## config.mk

```make
export PLATFORM = ihp-sg13g2
export DESIGN_NAME = sram_row_streamer
export DESIGN_NICKNAME = d
export VERILOG_FILES = /design/src/rtl/sram_row_streamer.sv
export SDC_FILE = /design/constraint.sdc
export NUM_CORES = 1
export LEC_CHECK = 0
export ABC_AREA = 0
export BUFFER_PORTS_ARGS = -buffer_cell sg13g2_buf_2
export CAP_MARGIN = 0
export CORE_MARGIN = 20
export CORE_UTILIZATION = 46
export CTS_CLUSTER_SIZE = 8
export DETAILED_ROUTE_END_ITERATION = 8
export PLACE_DENSITY_LB_ADDON = 0.3
export SYNTH_ARGS = -nofsm -noshare
export SYNTH_HDL_FRONTEND = slang
export SYNTH_SLANG_ARGS = --single-unit
export TNS_END_PERCENT = 20
```

## constraint.sdc

```tcl
create_clock -name CLK -period 3.15 [get_ports CLK]
set_input_delay 0.7875 -clock CLK [delete_from_list [all_inputs] [get_ports CLK]]
set_output_delay 0.7875 -clock CLK [all_outputs]
set_load 0.05 [all_outputs]
```

## src/rtl/sram_row_streamer.sv

```systemverilog
// sram_row_streamer: reads num_rows consecutive (or strided) rows from a single-port SRAM
// and presents them as a valid/ready stream, buffered by a small FIFO so the sink can stall.
//
// Optional feature: define SRAM_STRM_STRIDE_EN to add the stride input (address step
// sampled with start). Without it the address steps by 1.
//
// Ports:
//   CLK, RSTn            clock, asynchronous active-low reset
//   start                one-cycle launch pulse (ignored while busy)
//   base_addr, num_rows  first row and row count, sampled with start
//   stride               address step, sampled with start (SRAM_STRM_STRIDE_EN only)
//   busy, done           transfer in progress / one-cycle completion pulse
//   CSn, WEn, ADDR       SRAM control (read only, WEn tied high)
//   BE, D_in             SRAM bit enable (all ones) and write data (all zeros)
//   D_out                SRAM read data, valid in the cycle CSn=0
//   m_valid, m_ready     stream handshake
//   m_data, m_last       stream row data and final-row marker
module sram_row_streamer #(
    parameter int unsigned BWIDTH     = 256,
    parameter int unsigned AWIDTH     = 10,
    parameter int unsigned FIFO_DEPTH = 2
) (
    input  logic              CLK,
    input  logic              RSTn,
    input  logic              start,
    input  logic [AWIDTH-1:0] base_addr,
    input  logic [AWIDTH:0]   num_rows,
`ifdef SRAM_STRM_STRIDE_EN
    input  logic [AWIDTH-1:0] stride,
`endif
    output logic              busy,
    output logic              done,
    output logic              CSn,
    output logic              WEn,
    output logic [AWIDTH-1:0] ADDR,
    output logic [BWIDTH-1:0] BE,
    output logic [BWIDTH-1:0] D_in,
    input  logic [BWIDTH-1:0] D_out,
    output logic              m_valid,
    input  logic              m_ready,
    output logic [BWIDTH-1:0] m_data,
    output logic              m_last
);

    localparam int unsigned PW = (FIFO_DEPTH > 1) ? $clog2(FIFO_DEPTH) : 1;
    localparam int unsigned CW = $clog2(FIFO_DEPTH + 1);
    localparam logic [AWIDTH:0] ONE_ROW = 1;
    localparam logic [PW-1:0] LAST_PTR = PW'(FIFO_DEPTH - 1);

    typedef enum logic [1:0] {StIdle, StRun, StDrain} state_e;

    state_e            state_q;
    logic [AWIDTH-1:0] addr_q;
    logic [AWIDTH:0]   left_q;
    logic [PW-1:0]     wr_ptr_q;
    logic [PW-1:0]     rd_ptr_q;
    logic [CW-1:0]     count_q;
    logic              done_q;
    logic [BWIDTH-1:0] mem_q [FIFO_DEPTH];
    logic [FIFO_DEPTH-1:0] last_q;
    logic [AWIDTH-1:0] step;

    logic issue;
    logic pop;
    logic final_issue;

`ifdef SRAM_STRM_STRIDE_EN
    logic [AWIDTH-1:0] step_q;
    assign step = step_q;
`else
    assign step = {{(AWIDTH-1){1'b0}}, 1'b1};
`endif

    // Read data is combinational off the SRAM, so a read is in flight only during its own
    // cycle; occupancy alone bounds issue and the FIFO can never overflow.
    always_comb begin
        issue       = (state_q == StRun) && (count_q < CW'(FIFO_DEPTH));
        pop         = (count_q != '0) && m_ready;
        final_issue = issue && (left_q == ONE_ROW);
    end

    function automatic logic [PW-1:0] next_ptr(input logic [PW-1:0] p);
        return (p == LAST_PTR) ? '0 : p + PW'(1);
    endfunction

    always_ff @(posedge CLK or negedge RSTn) begin
        if (!RSTn) begin
            state_q  <= StIdle;
            addr_q   <= '0;
            left_q   <= '0;
            wr_ptr_q <= '0;
            rd_ptr_q <= '0;
            count_q  <= '0;
            done_q   <= 1'b0;
            last_q   <= '0;
`ifdef SRAM_STRM_STRIDE_EN
            step_q   <= '0;
`endif
        end else begin
            done_q <= 1'b0;
            unique case (state_q)
                StIdle: begin
                    if (start) begin
                        if (num_rows == '0) begin
                            done_q <= 1'b1;
                        end else begin
                            addr_q  <= base_addr;
                            left_q  <= num_rows;
`ifdef SRAM_STRM_STRIDE_EN
                            step_q  <= stride;
`endif
                            state_q <= StRun;
                        end
                    end
                end
                StRun: begin
                    if (issue) begin
                        addr_q <= addr_q + step;
                        left_q <= left_q - ONE_ROW;
                        if (final_issue) state_q <= StDrain;
                    end
                end
                StDrain: begin
                    // The final row is pushed on the edge that enters this state, so the
                    // last beat always leaves from here.
                    if (pop && m_last) begin
                        state_q <= StIdle;
                        done_q  <= 1'b1;
                    end
                end
                default: state_q <= StIdle;
            endcase

            if (issue) begin
                last_q[wr_ptr_q] <= final_issue;
                wr_ptr_q         <= next_ptr(wr_ptr_q);
            end
            if (pop) rd_ptr_q <= next_ptr(rd_ptr_q);
            unique case ({issue, pop})
                2'b10:   count_q <= count_q + CW'(1);
                2'b01:   count_q <= count_q - CW'(1);
                default: count_q <= count_q;
            endcase
        end
    end

    // Row storage needs no reset: m_data is masked while the FIFO is empty.
    always_ff @(posedge CLK) begin
        if (issue) mem_q[wr_ptr_q] <= D_out;
    end

    always_comb begin
        busy    = (state_q != StIdle);
        done    = done_q;
        CSn     = ~issue;
        WEn     = 1'b1;
        ADDR    = addr_q;
        BE      = '1;
        D_in    = '0;
        m_valid = (count_q != '0);
        m_data  = m_valid ? mem_q[rd_ptr_q] : '0;
        m_last  = m_valid & last_q[rd_ptr_q];
    end

endmodule

```

==> results.sh <==
export IMPL_syn_area_sq_um=49700
export IMPL_clk_pin_slew_ps=20
export IMPL_crit_arrival_ps=1760
export IMPL_drv_fanout=1
export IMPL_hold_slack_ps=292
export IMPL_cts_htree_levels=4
export IMPL_cp_max_fo=8
export IMPL_rows=86
export IMPL_grt_pass1_wl_um=167000
export IMPL_synth_top_area_cell="dfrbpq_1"
export IMPL_drc_errors=0
export IMPL_yosys_warnings=1
export IMPL_crit_reg2reg_launch="state_q[0]"
export IMPL_avgSynthCellArea_sq_um=18.5
export IMPL_fin_tns_setup_ps=0
export IMPL_leakage_nw=3170
export IMPL_netlist_area_leader_share=0.535
export IMPL_end_kind="output pin"
export IMPL_whs_path_depth=2
export IMPL_initial_core_util=0.465
export IMPL_cap_violations=0
export IMPL_worstSetupStartpointType="register"
export IMPL_period_share=0.809
export IMPL_grt_pass1_vias=20500
export IMPL_worst_slew_pin_slew_ps=465
export IMPL_synth_seq_area_share=0.535
export IMPL_io_buffers=551
export IMPL_grt_usage=0.108
export IMPL_crit_required_ps=2360
export IMPL_dr_total_vias=19100
export IMPL_cts_resized=0
export IMPL_period_needed_ps=2550
export IMPL_syn2layout_area_growth_pct=26.1
export IMPL_yosysMostFrequentCell="buf_1"
export IMPL_gp_congestion=0.651
export IMPL_finalMaxSlewViolations=0
export IMPL_dieArea_sq_um=136000
export IMPL_crit_family="buffers and inverters"
export IMPL_clk_latency_ps=340
export IMPL_drive_above_1_share=0.174
export IMPL_root_buffer="buf_16"
export IMPL_final_nets=4182
export IMPL_cts_sinks=542
export IMPL_synth_ff_type="dfrbpq_1"
export IMPL_rrSetupSlack_ps=1250
export IMPL_synthSimpleGateAreaFrac=0.0992
export IMPL_n_antenna_cell=0
export IMPL_reg2reg_to="mem_q[1][154]"
export IMPL_synth_compound_area_share=0.0610
export IMPL_ys_types=32
export IMPL_netlist_top_cells_area="dfrbpq_1 53%, mux2_1 19%, buf_1 8.7%, a21oi_1 5.0%, nand2b_1 4.8%"
export IMPL_die_y_um=369
export IMPL_relSlewSlack=0.815
export IMPL_numCtsBuffers=85
export IMPL_muxShareOfSynthArea=0.187
export IMPL_r2r_cells=6
export IMPL_antenna_found_initial=1
export IMPL_synth_xor_area_share=0.000584
export IMPL_cts_buffer_depth=3
export IMPL_max_stage_delay_ps=240
export IMPL_place_ws_ps=907
export IMPL_rsz0062_at_grt="false"
export IMPL_cp_slowest_cell="dfrbpq_1"
export IMPL_postRouteAntennaNets=0
export IMPL_hold_viol_final=0
export IMPL_overflow=0
export IMPL_maxClockFrequency_mhz=392
export IMPL_drt_initial_drc_count=820
export IMPL_core_region_area_sq_um=107000
export IMPL_vias_per_cell=4.87
export IMPL_nWellTaps=0
export IMPL_setup_viol_count_final=0
export IMPL_critPathBufInv=6
export IMPL_cts_tree="built"
export IMPL_first_pass_iters=6
export IMPL_power_density_nw_per_um2=606
export IMPL_finClkSkew_ps=9.59
export IMPL_hold_class="reg -> reg"
export IMPL_whs_endpoint="last_q[0]"
export IMPL_setup_ws_ps=601
export IMPL_synth_comb_area_leader="multiplexers"
export IMPL_ios=1065
export IMPL_irDropWorstVdd_mv=12.8
export IMPL_violations="max-fanout violations"
export IMPL_die_w_um=369
export IMPL_wl_um=118000
export IMPL_crit_type="reg -> out"
export IMPL_ctsHoldBuffers=0
export IMPL_synth_common_cells="596 x buf_1, 542 x dfrbpq_1, 512 x mux2_1"
export IMPL_total_power_w=0.0379
export IMPL_grt_max_degree=17
export IMPL_crit_path_cell_trace="nor2_1 -> buf_2 -> buf_1 -> buf_2 -> buf_1 -> buf_1 -> a21oi_1 -> buf_2"
export IMPL_netlist_instances=2684
export IMPL_ys_seq_elements=542
export IMPL_hpwl_um=97300
export IMPL_outcome="finished with violations"
export IMPL_min_from="last_q[0]"
export IMPL_postCtsSetupBuffers=0
export IMPL_wire_per_inst_um=30.0
registers in the layout, summed over array words and instances, names as in the netlist:
signal,count
last_q,2
mem_q,512
done,1
ADDR,10
count_q,2
left_q,11
wr_ptr_q,1
state_q,2
rd_ptr_q,1
worst max path at each step:
stage	start	to	slack, ps	cells past startpoint
after floorplan	rd_ptr_q	m_data[246]	1360	6
after global placement	rd_ptr_q	m_data[98]	920	7
after detailed placement	count_q[1]	m_data[104]	910	8
after CTS	count_q[1]	m_data[104]	500	8
after global routing	rd_ptr_q	m_data[4]	340	7
final	count_q[1]	m_data[102]	600	8
power by group:
group,internal (W),switching [W]
Combinational,0.00608,0.00980
Clock,0.00447,0.00214
Sequential,0.0142,0.00126
metal layers:
layer,up-vias,wire length [um],GRT usage,part of all wire
Metal1,10300,-,-,-
Metal2,8556,63300,0.262,0.54
Metal3,201,52900,0.176,0.45
Metal4,7,1320,0.00145,0.011
Metal5,-,37,0,0.00031
logic make-up (layout without fill, tap and decap cells):
group / count (synthesis) / in the layout
muxes: 512 / 512
xor gates and xnor gates: 2 / 2
DFF: 542 / 542
buffers and inverters: 706 / 911
other: 2 / 1025
AOI/OAI and AO/OA: 329 / 329
and+or+nand+nor: 591 / 591
cell type report:
type | instances | area, sq um
Clock buffer | 97 | 4400
Clock inverter | 1 | 7.26
Fill cell | 5489 | 44100
Inverter | 18 | 98.0
Multi-Input combinational cell | 1434 | 17300
Sequential cell | 542 | 26600
Tie cell | 1025 | 7440
Timing Repair Buffer | 795 | 6860
worst register-to-register path, stage by stage (launching register included):
cell      delay [ps]
dfrbpq_1         240
nand2b_1         200
nor3_2           420
buf_8            200
buf_1            220
buf_1            280
mux2_1           220
stage by stage:
stage	instances	area (sq um)	util
global placement	3814	58200	0.546
global route	3912	62600	0.587
finish	3912	62600	0.587
CTS	3912	62600	0.587
floorplan	3707	57100	-
detailed placement	3814	58200	0.546
placed cells by master (no fill, tap or decap), types with 14 or more instances in the layout:
cell type,Yosys,routed
nor2_1,14,14
dfrbpq_1,542,542
tiehi,1,769
buf_2,43,572
tielo,1,256
nand2_1,269,269
buf_16,1,97
nand2b_1,264,264
a21oi_1,276,276
o21ai_1,35,35
buf_1,596,219
inv_1,18,18
mux2_1,512,512
No activity file was read; power rests on OpenSTA's default activity.
